### src/rtl/status_array_arbiter_pkg.sv
// Shared status array geometry used by the arbiter and its environment.
package status_array_arbiter_pkg;

   localparam int unsigned SA_ADDR_WIDTH = 4;
   localparam int unsigned SA_ROW_WIDTH  = 8;
   localparam int unsigned SA_NUM_BLOCKS = 4;

endpackage : status_array_arbiter_pkg

### src/rtl/status_array_arbiter.sv
// Arbitrates a single-port status array between the initializer, status
// updates and lookups; updates win unless a lookup has starved too long.
module status_array_arbiter
   import status_array_arbiter_pkg::*;
#(
   parameter int unsigned ADDR_WIDTH   = SA_ADDR_WIDTH,
   parameter int unsigned ROW_WIDTH    = SA_ROW_WIDTH,
   parameter int unsigned NUM_BLOCKS   = SA_NUM_BLOCKS,
   parameter int unsigned STARVE_LIMIT = 4
) (
   input  logic                  clk,
   input  logic                  rst,
   input  logic                  i_halt,
   input  logic [ADDR_WIDTH-1:0] i_init_addr,
   input  logic [ROW_WIDTH-1:0]  i_init_data,
   input  logic                  i_init_wen,
   input  logic [NUM_BLOCKS-1:0] i_init_wmask,
   input  logic                  i_init_valid,
   input  logic                  i_init_complete,
   input  logic                  i_upd_valid,
   input  logic [ADDR_WIDTH-1:0] i_upd_addr,
   input  logic [ROW_WIDTH-1:0]  i_upd_data,
   input  logic [NUM_BLOCKS-1:0] i_upd_wmask,
   output logic                  o_upd_ready,
   input  logic                  i_lkp_valid,
   input  logic [ADDR_WIDTH-1:0] i_lkp_addr,
   output logic                  o_lkp_ready,
   output logic [ROW_WIDTH-1:0]  o_lkp_rdata,
   output logic                  o_lkp_rvalid,
   output logic [ADDR_WIDTH-1:0] o_sa_addr,
   output logic [ROW_WIDTH-1:0]  o_sa_data,
   output logic                  o_sa_wen,
   output logic [NUM_BLOCKS-1:0] o_sa_wmask,
   output logic                  o_sa_valid,
   input  logic [ROW_WIDTH-1:0]  i_sa_rdata
);

   localparam int unsigned STARVE_W = $clog2(STARVE_LIMIT + 1);

   typedef enum logic {
      S_INIT = 1'b0,
      S_RUN  = 1'b1
   } state_e;

   state_e              state_q, state_d;
   logic [STARVE_W-1:0] starve_q, starve_d;
   logic                starved_c;
   logic                upd_grant_c, lkp_grant_c;
   logic                rd_issued_q;
   logic                lkp_rvalid_q;

   // Leave init once the initializer reports completion outside a halt.
   always_comb begin
      state_d = state_q;
      if (state_q == S_INIT && i_init_complete && !i_halt) begin
         state_d = S_RUN;
      end
   end

   // Readiness depends only on valids, starvation and state, so grants are exclusive.
   always_comb begin
      starved_c   = (starve_q >= STARVE_W'(STARVE_LIMIT));
      o_upd_ready = 1'b0;
      o_lkp_ready = 1'b0;
      if (state_q == S_RUN && !i_halt) begin
         o_upd_ready = !i_lkp_valid || !starved_c;
         o_lkp_ready = !i_upd_valid || starved_c;
      end
      upd_grant_c = i_upd_valid && o_upd_ready;
      lkp_grant_c = i_lkp_valid && o_lkp_ready;
   end

   // Count update grants that bypass a waiting lookup; saturates at the limit.
   always_comb begin
      starve_d = starve_q;
      if (state_q == S_RUN && !i_halt) begin
         if (lkp_grant_c || !i_lkp_valid) begin
            starve_d = '0;
         end else if (upd_grant_c && !starved_c) begin
            starve_d = starve_q + STARVE_W'(1);
         end
      end
   end

   // State and starvation registers.
   always_ff @(posedge clk) begin
      if (rst) begin
         state_q  <= S_INIT;
         starve_q <= '0;
      end else begin
         state_q  <= state_d;
         starve_q <= starve_d;
      end
   end

   // Array command register: init mirror, granted request, or idle.
   always_ff @(posedge clk) begin
      if (rst) begin
         o_sa_addr  <= '0;
         o_sa_data  <= '0;
         o_sa_wen   <= 1'b0;
         o_sa_wmask <= '0;
         o_sa_valid <= 1'b0;
      end else if (state_q == S_INIT) begin
         o_sa_addr  <= i_init_addr;
         o_sa_data  <= i_init_data;
         o_sa_wen   <= i_init_wen;
         o_sa_wmask <= i_init_wmask;
         o_sa_valid <= i_init_valid;
      end else if (upd_grant_c) begin
         o_sa_addr  <= i_upd_addr;
         o_sa_data  <= i_upd_data;
         o_sa_wen   <= 1'b1;
         o_sa_wmask <= i_upd_wmask;
         o_sa_valid <= 1'b1;
      end else if (lkp_grant_c) begin
         o_sa_addr  <= i_lkp_addr;
         o_sa_data  <= '0;
         o_sa_wen   <= 1'b0;
         o_sa_wmask <= '0;
         o_sa_valid <= 1'b1;
      end else begin
         o_sa_addr  <= '0;
         o_sa_data  <= '0;
         o_sa_wen   <= 1'b0;
         o_sa_wmask <= '0;
         o_sa_valid <= 1'b0;
      end
   end

   // Two-stage read tracker: command cycle, then array data cycle; not frozen by halt.
   always_ff @(posedge clk) begin
      if (rst) begin
         rd_issued_q  <= 1'b0;
         lkp_rvalid_q <= 1'b0;
      end else begin
         rd_issued_q  <= lkp_grant_c;
         lkp_rvalid_q <= rd_issued_q;
      end
   end

   assign o_lkp_rvalid = lkp_rvalid_q;
   assign o_lkp_rdata  = lkp_rvalid_q ? i_sa_rdata : '0;

endmodule : status_array_arbiter
### config.mk
export PLATFORM = ihp-sg13g2
export DESIGN_NAME = status_array_arbiter
export DESIGN_NICKNAME = d
export VERILOG_FILES = /design/src/rtl/status_array_arbiter_pkg.sv /design/src/rtl/status_array_arbiter.sv
export SDC_FILE = /design/constraint.sdc
export NUM_CORES = 1
export LEC_CHECK = 0
export BUFFER_PORTS_ARGS = -buffer_cell sg13g2_buf_2
export CAP_MARGIN = 30
export CELL_PAD_IN_SITES_DETAIL_PLACEMENT = 1
export CELL_PAD_IN_SITES_GLOBAL_PLACEMENT = 2
export CORE_MARGIN = 30
export CORE_UTILIZATION = 25
export DETAILED_ROUTE_END_ITERATION = 7
export PLACE_DENSITY = 0.89
export REMOVE_ABC_BUFFERS = 1
export SYNTH_ARGS = -nofsm -noshare
export SYNTH_HDL_FRONTEND = slang
export SYNTH_SLANG_ARGS = --single-unit
### constraint.sdc
create_clock -name clk -period 1.05 [get_ports clk]
set_input_delay 0.21 -clock clk [delete_from_list [all_inputs] [get_ports clk]]
set_output_delay 0.21 -clock clk [all_outputs]
set_load 0.01 [all_outputs]
==> flow_summary.toml, run 1 <==
[power_and_ir_drop]
ir_drop_mv = 3.79
finalPower_mw = 1.85
powerDensity_mw_per_mm2 = 639
p_leak_nw = 263

[global_route]
antenna_found_initial = 0
grt_pass1_wl_mm = 8.47
grt_usage_pct = 3.83
grt-ovfl-total = 0
grt_pass1_vias = 1067
grt_max_degree = 9

[placed_design]
place_hpwl_mm = 5.52
place_area_sq_mm = 0.00279
dp_cells = 209
gp_congestion = 0.622
numPortBuffers = 80

[run_status]
status = "completed"

[detailed_routing]
routedWlPerCell_um = 28.6
routed-via-count = 962
first_iter_violations = 30
routed_wirelength_mm = 6.23
drt-vias-per-instance = 4.41
drtPass1Iterations = 4
postRouteAntennaNets = 0
drc = 0

[synthesis]
synth_xor_area_share_pct = 1.54
synth.area.mux_share_pct = 0
syn_area_sq_mm = 0.00189
avgSynthCellArea_sq_um = 18.7
synth_comb_area_leader = "simple AND/OR/NAND/NOR gates"
synth_compound_area_share_pct = 11.7
yosysSeqAreaShare_pct = 62.3
yosysWarnings = 1
ys_ff_latch = 24
netlist_instances = 101
yosys.cell_types.count = 17
yosys.area_share.simple_pct = 16.9

[worst_setup_path]
r2r_slack_ps = 110
required_ps = 840
crit_chain = "nand2b_2, buf_1, nor2_1, buf_2"
crit_slowest_cell = "dfrbpq_2"
cp-start-kind = "register"
crit_type = "reg2out"
worstPathMaxFanout = 4
rr_startpoint = "state_q"
crit_end = "o_upd_ready"
r2r_end = "o_sa_wmask[0]"
cp.arrival_ps = 750
r2r_cells = 5
endpoint_kind = "output pin"
slowest_delay_ps = 210
cp-startpoint = "state_q"

[timing]
drv_fanout = 0
finalHoldWorstSlack_ps = 179
final_max_slew_viol_count = 0
relSlewSlack_pct = 91.9
tightest_slew_ps = 202
period_needed_ps = 957
period_share_pct = 91.1
setup_viol = 0
finalHoldViolCount = 0
timing.fmax_mhz = 1050
clock_skew_ps = 3.32

[finish]
finish.instance_area_sq_mm = 0.00289
nFillCells = 531
fin_util_pct = 40.3
finalNonFillerCells = 218
diodes = 0
drive_above_1_share_pct = 42.2
fin_nets = 272
area_growth_pct = 53.3

[die]
tapCellCount = 0
core-area_sq_mm = 0.00719
initial_utilization_pct = 26.3
fp-row-count = 22
die_y_um = 147
die_w_um = 147
dieArea_sq_mm = 0.0216
pin_count = 81

[flow_run]
maxCapViolations = 0

[clocking]
cts-hold-fix-buffers = 0
clock-sinks = 24
numCtsBuffers = 5
clk_latency_ps = 190
cts_tree = "done"
root_buffer = "buf_4"
clk_pin_slew_worst_paths_ps = 50
cts.path.max_buffers = 2
h-tree-depth = 2

[hold_path]
hp-class = "in2reg"
logic make-up after synthesis:
kind of cell           count (synthesis)
AO/OA/AOI/OAI                         21
AND/OR/NAND/NOR                       35
flip-flops                            24
buffers and inverters                 18
XOR/XNOR                               2
other                                  1
through the flow:
step / setup slack, ps / setup TNS (ps)
6_report: 93.1 / 0
5_1_grt: -11.9 / -11.9
3_5_place_dp: -3.41 / -6.23
2_1_floorplan: -0.734 / -2.94
3_3_place_gp: 41.8 / 0
4_1_cts: 67.6 / 0
cells in the mapped netlist:
master | instances | area (sq um)
a21oi_1 | 4 | 36.3
a22oi_1 | 17 | 184
and2_1 | 9 | 81.6
buf_8 | 2 | 47.2
dfrbpq_1 | 24 | 1180
inv_1 | 16 | 87.1
nand2_1 | 9 | 65.3
nand2b_1 | 2 | 18.1
nand2b_2 | 1 | 14.5
nand3_1 | 1 | 9.07
nor2_1 | 7 | 50.8
nor2b_1 | 3 | 27.2
nor4_2 | 2 | 43.5
or2_1 | 1 | 9.07
tiehi | 1 | 7.26
xnor2_1 | 1 | 14.5
xor2_1 | 1 | 14.5
worst max-delay path: cells and delay by family (launching register included):
| kind | cells | cell delay (ps) |
|---|---|---|
| flip-flops | 1 | 210 |
| AND/OR/NAND/NOR | 2 | 150 |
| buffers and inverters | 2 | 200 |
where the power goes:
part           internal, mW  switching (mW)
combinational        0.0967          0.0884
clock                 0.176           0.188
sequential             1.29         0.00937
registers in the layout, summed over array words and instances, names as in the netlist:
| name | count |
|---|---|
| o_sa_data | 8 |
| o_sa_addr | 4 |
| o_sa_wmask | 4 |
| starve_q | 3 |
| o_lkp_rvalid | 1 |
| o_sa_valid | 1 |
| o_sa_wen | 1 |
| rd_issued_q | 1 |
| state_q | 1 |
worst min path at each step:
| stage | slack (ps) | endpoint | cells after the start | startpoint |
|---|---|---|---|---|
| floorplan | 240 | o_lkp_rvalid | 1 | rd_issued_q |
| global placement | 250 | o_lkp_rvalid | 1 | rd_issued_q |
| detailed placement | 250 | o_lkp_rvalid | 1 | rd_issued_q |
| CTS | 170 | o_sa_addr[0] | 3 | i_lkp_addr[0] |
| global route | 170 | o_sa_addr[0] | 3 | i_lkp_addr[0] |
| finish | 180 | o_sa_addr[0] | 3 | i_lkp_addr[0] |
what timing repair did:
item | in CTS | in global routing
endpoints found under the setup margin | 0 | 11
setup buffers | 0 | 4
resized for setup | 0 | 3
cells in the final DEF, fill, tap and decap left out, drive strengths merged:
| cell type | synthesis | final |
|---|---|---|
| nor2 | 7 | 7 |
| xnor2 | 1 | 1 |
| buf | 2 | 96 |
| nand2 | 9 | 9 |
| nor2b | 3 | 3 |
| xor2 | 1 | 1 |
| or2 | 1 | 1 |
| a21oi | 4 | 4 |
| dfrbpq | 24 | 24 |
| nand3 | 1 | 1 |
| inv | 16 | 16 |
| tiehi | 1 | 24 |
| nor4 | 2 | 2 |
| a22oi | 17 | 17 |
| and2 | 9 | 9 |
| nand2b | 3 | 3 |
per-layer routing:
layer | up-vias | routed length (um) | global-route usage (%) | share of wire (%)
Metal4 | 0 | 2 | 0 | 0.032
Metal2 | 396 | 2980 | 8.34 | 48
Metal5 | - | 0 | 0 | 0
Metal3 | 2 | 3240 | 7.07 | 52
Metal1 | 564 | - | - | -
cell type report:
class | count | area (sq um) | area share, %
Clock buffer | 5 | 72.6 | 2.51
Inverter | 16 | 87.1 | 3.01
Multi-Input combinational cell | 58 | 570 | 19.7
Sequential cell | 24 | 1180 | 40.7
Tie cell | 24 | 174 | 6.02
Timing Repair Buffer | 91 | 811 | 28.0
Note: power is estimated with default switching activity, not from simulation.
==> inputs of run 2 (changes only) <==
CORE_UTILIZATION = 27   (was 25)
CTS_CLUSTER_DIAMETER = 40   (was not set)
PLACE_DENSITY = 0.95   (was 0.89)
clock period = 1.2 ns   (was 1.05 ns; I/O delays follow)
==> run 2 against run 1 <==
Compared with the run above: worst setup slack better by 140 ps; sequential share of layout area is 0.66 points higher; global-route usage is 0.13 points higher; critical path depth is 1 higher; final cell count is 2.8% lower; routed wire length is 4.0% lower; worst hold slack better by 31 ps; clock power is 15% lower; cell area is 1.8% lower; clock-buffer cell count stayed put; largest power group unchanged.
==> flow_summary.toml, run 2 (same netlist as run 1, synthesis figures left out) <==
[run_status]
status = "completed"

[timing]
rsz0062_at_grt = "false"
clock_skew_ps = 2.03
relSlewSlack_pct = 88.7
finalSetupTns_ps = 0
period_share_pct = 80.5
period_needed_ps = 966
setup_viol = 0
tightest_slew_ps = 283
finalHoldViolCount = 0
final_max_slew_viol_count = 0
drv_fanout = 0
finalHoldWorstSlack_ps = 210
timing.fmax_mhz = 1030

[worst_setup_path]
required_ps = 1270
rr_startpoint = "state_q"
r2r_end = "o_sa_wmask[2]"
r2r_cells = 5
worstPathMaxFanout = 8
r2r_slack_ps = 230
cp-start-kind = "register"
endpoint_kind = "register"
cp.arrival_ps = 1040
crit_type = "reg2reg"

[placed_design]
dp_cells = 207
place_hpwl_mm = 5.35
gp_congestion = 0.599
numPortBuffers = 80

[detailed_routing]
first_iter_violations = 42
drtPass1Iterations = 4
routed_wirelength_mm = 5.98
routed-via-count = 969
top_layer = "Metal4"
wl_metal2_mm = 3.00
routedWlPerCell_um = 28.2
metal3_length_mm = 2.98
drc = 0
drt-vias-per-instance = 4.57
postRouteAntennaNets = 0
wl_metal4_um = 5

[power_and_ir_drop]
seq_power_share_pct = 70.9
pwr-share-comb_pct = 9.8
p_leak_nw = 248
powerDensity_mw_per_mm2 = 565
ir_drop_mv = 4.87
swShare_pct = 14.9
power.internal_mw = 1.37
p_switching_mw = 0.239
clockPowerShare_pct = 19.3

[clocking]
cts.path.max_buffers = 2
clk_pin_slew_worst_paths_ps = 40
h-tree-depth = 2
postCtsSetupRepairBufs = 0
numCtsBuffers = 5
ctsResizeCount = 0
cts_tree = "done"
root_buffer = "buf_4"
cts-hold-fix-buffers = 0
clk_latency_ps = 190
clock-sinks = 24

[hold_path]
hp-class = "in2reg"
min_from = "i_lkp_addr[0]"
min_path_cells = 3
hold_end = "o_sa_addr[0]"

[die]
core-area_sq_mm = 0.00691
die_y_um = 144
tapCellCount = 0
die_w_um = 144
pin_count = 81
fp-row-count = 22
initial_utilization_pct = 27.3
dieArea_sq_mm = 0.0206

[finish]
register_area_sq_mm = 0.00118
finalNonFillerCells = 212
fin_util_pct = 41.1
layout_common_cells = "buf_2, dfrbpq_1, tiehi"
layout_commonest_cell = "buf_2"
drive_above_1_share_pct = 41.5
fin_nets = 266
regMostFlops = "o_sa_data"
multiInputGateArea_sq_um = 570
diodes = 0
nFillCells = 513
area_growth_pct = 50.6
reg_top3 = "o_sa_data (8), o_sa_addr (4), o_sa_wmask (4)"
largest_reg_flops = 8

[global_route]
antenna_found_initial = 0
grt_usage_pct = 3.96
grt-ovfl-total = 0
grt_pass1_vias = 1090
grt_pass1_wl_mm = 8.19
grt_max_degree = 9

[flow_run]
maxCapViolations = 0
[run 2: through the flow]
step                cell area, sq um  power (mW)  setup WS, ps
finish                          2840        1.60           234
global route                    2840        1.67           127
CTS                             2840        1.63           208
detailed placement              2770        1.31          93.3
global placement                2770        1.31           103
floorplan                       2010        1.20           119
[run 2: worst max-delay path by stage]
stage	startpoint	end	slack [ps]	cells past startpoint
after floorplan	i_halt	o_sa_addr[0]	120	4
after global placement	i_halt	o_sa_wmask[2]	100	6
after detailed placement	i_halt	o_sa_wmask[2]	90	6
after CTS	state_q	o_sa_wmask[2]	210	5
after global routing	state_q	o_sa_wmask[2]	130	5
final	state_q	o_sa_wmask[2]	230	5
[run 2: power by group through the flow]
stage	Clock [mW]	Sequential [mW]	Combinational, mW
global placement	0	1.15	0.159
finish	0.309	1.14	0.158
detailed placement	0	1.15	0.160
global route	0.350	1.14	0.177
floorplan	0	1.16	0.0454
CTS	0.327	1.14	0.161
[run 2: area by class of cell]
cell class / instances / share of cell area (%)
clock buffer: 5 / 2.55
inverter: 16 / 3.07
multi-input combinational: 58 / 20.1
sequential: 24 / 41.4
tie: 24 / 6.13
timing repair buffer: 85 / 26.8
[run 2: worst max-delay path, cell delays in order, from the launching register on]
cell and delay [ps]:
dfrbpq_1 220, nand2b_2 110, nor4_2 140, buf_1 220, a22oi_1 120, inv_1 40
[run 2: routing by layer]
metal	vias up	GRT usage, %
Metal5	-	0
Metal4	0	0
Metal3	4	6.74
Metal2	413	9.38
Metal1	552	-
==> inputs of run 3 (changes only) <==
CORE_UTILIZATION = 25   (was 27)
PLACE_DENSITY = 0.89   (was 0.95)
clock period = 0.9 ns   (was 1.2 ns; I/O delays follow)
==> run 3 against run 2 <==
Compared with the run above: the flow now finishes with violations (negative setup slack); first-iteration DRC count decreased by 55%; combinational power increased by 49%; flip-flop and latch count unchanged; total power increased by 35%; routed wire length increased by 7.9%; sequential power increased by 33%; worst setup slack got worse by 280 ps; global-route usage decreased by 0.069 points; clock skew increased by 1.1 ps; clock power increased by 34%; critical path type is now reg2out; critical endpoint is now o_lkp_ready; highest routed layer unchanged.
==> flow_summary.toml, run 3 (same netlist as run 1, synthesis figures left out) <==
[power_and_ir_drop]
powerDensity_mw_per_mm2 = 718
ir_drop_mv = 6.99
finalPower_mw = 2.17
p_leak_nw = 254

[finish]
fin_nets = 280
layout_commonest_cell = "buf_2"
finalNonFillerCells = 226
diodes = 0
fin_util_pct = 42.0
reg_top3 = "o_sa_data (8), o_sa_addr (4), o_sa_wmask (4)"
layout_common_cells = "buf_2, tiehi, dfrbpq_1"
drive_above_1_share_pct = 45.1
largest_reg_flops = 8
area_growth_pct = 60.0
regMostFlops = "o_sa_data"
nFillCells = 539

[clocking]
cts_tree = "done"
cts.path.max_buffers = 2
clock-sinks = 24
h-tree-depth = 2
clk_pin_slew_worst_paths_ps = 40
numCtsBuffers = 5
root_buffer = "buf_4"
clk_latency_ps = 190
cts-hold-fix-buffers = 0

[global_route]
grt_usage_pct = 3.89
grt_max_degree = 9
grt-ovfl-total = 0
grt_pass1_vias = 1125
grt_pass1_wl_mm = 8.70
antenna_found_initial = 0

[flow_run]
maxCapViolations = 0

[hold_path]
min_from = "i_lkp_addr[0]"
hold_end = "o_sa_addr[0]"
hp-class = "in2reg"
min_path_cells = 3

[worst_setup_path]
r2r_slack_ps = -10
crit_type = "reg2out"
rr_startpoint = "state_q"
endpoint_kind = "output pin"
crit_chain = "nand2b_2, buf_1, buf_8, nor2_2, buf_2"
cp-start-kind = "register"
cp.arrival_ps = 760
crit_buf_inv = 3
worstPathMaxFanout = 4
path_delay_family = "buffers and inverters"
r2r_end = "o_sa_data[6]"
crit_slowest_cell = "dfrbpq_2"
r2r_cells = 7
slowest_delay_ps = 200
required_ps = 720

[run_status]
violations = "negative setup slack"
status = "complete, but fails checks"

[die]
initial_utilization_pct = 26.3
die_y_um = 147
tapCellCount = 0
pin_count = 81
die_w_um = 147
fp-row-count = 22
core-area_sq_mm = 0.00719
dieArea_sq_mm = 0.0216

[detailed_routing]
routed-via-count = 1006
routedWlPerCell_um = 28.6
wl_metal2_mm = 3.24
routed_wirelength_mm = 6.45
drt-vias-per-instance = 4.45
postRouteAntennaNets = 0
drc = 0
wl_metal4_um = 5
drtPass1Iterations = 4
metal3_length_mm = 3.21
first_iter_violations = 19

[timing]
tightest_slew_ps = 127
drv_fanout = 0
final_max_slew_viol_count = 0
finalHoldViolCount = 0
setup_ws_ps = -44.4
finalHoldWorstSlack_ps = 152
period_share_pct = 105
timing.fmax_mhz = 1060
rsz0062_at_grt = "true"
clock_skew_ps = 3.11
relSlewSlack_pct = 94.9
setup_viol = 9
period_needed_ps = 944

[placed_design]
dp_cells = 215
place_hpwl_mm = 5.64
pre_cts_ws_ps = -57.7
numPortBuffers = 80
gp_congestion = 0.614
## run 3: routing by layer
layer / GRT usage [%] / part of all wire, % / vias to the layer above
Metal1: - / - / 580
Metal2: 8.71 / 50 / 424
Metal3: 7.01 / 50 / 2
Metal4: 0 / 0.077 / 0
Metal5: 0 / 0 / -
## run 3: power breakdown
group          switching (mW)  internal (mW)
logic                   0.110          0.125
clock network           0.209          0.205
registers              0.0118           1.51
## run 3: cell type report
cell class              count  area (sq um)  area share, %
clock buffers               5          72.6           2.40
tie cells                  24           174           5.77
inverters                  16          87.1           2.88
flip-flops and latches     24          1180           39.0
repair buffers             99           924           30.6
multi-input cells          58           584           19.4
## run 3: worst register-to-register path, stage by stage (launching register included)
cell and delay [ps]:
dfrbpq_2 200, nand2b_2 60, buf_2 80, nor4_2 130, buf_1 120, buf_8 90
a22oi_1 70, inv_1 40
## run 3: how the worst max path moves through the flow
stage               cells past startpoint     from            to
finish                                  5  state_q   o_lkp_ready
global route                            7  state_q  o_sa_addr[1]
CTS                                     6  state_q  o_sa_data[1]
detailed placement                      7   i_halt  o_sa_addr[1]
global placement                        6   i_halt  o_sa_data[1]
floorplan                               4   i_halt  o_sa_addr[0]
## run 3: through the flow
stage / setup TNS [ps] / instance area (sq um)
floorplan: -1940 / 2010
global placement: -213 / 2870
detailed placement: -503 / 2870
CTS: -11.7 / 2960
global route: -1680 / 3020
finish: -131 / 3020
## run 3: repair_timing
action,4_1_cts,5_1_grt
hold endpoints to repair,0,0
gates resized for setup,4,8
setup buffers,1,6
pin swaps,0,17
endpoints found under the setup margin,3,18
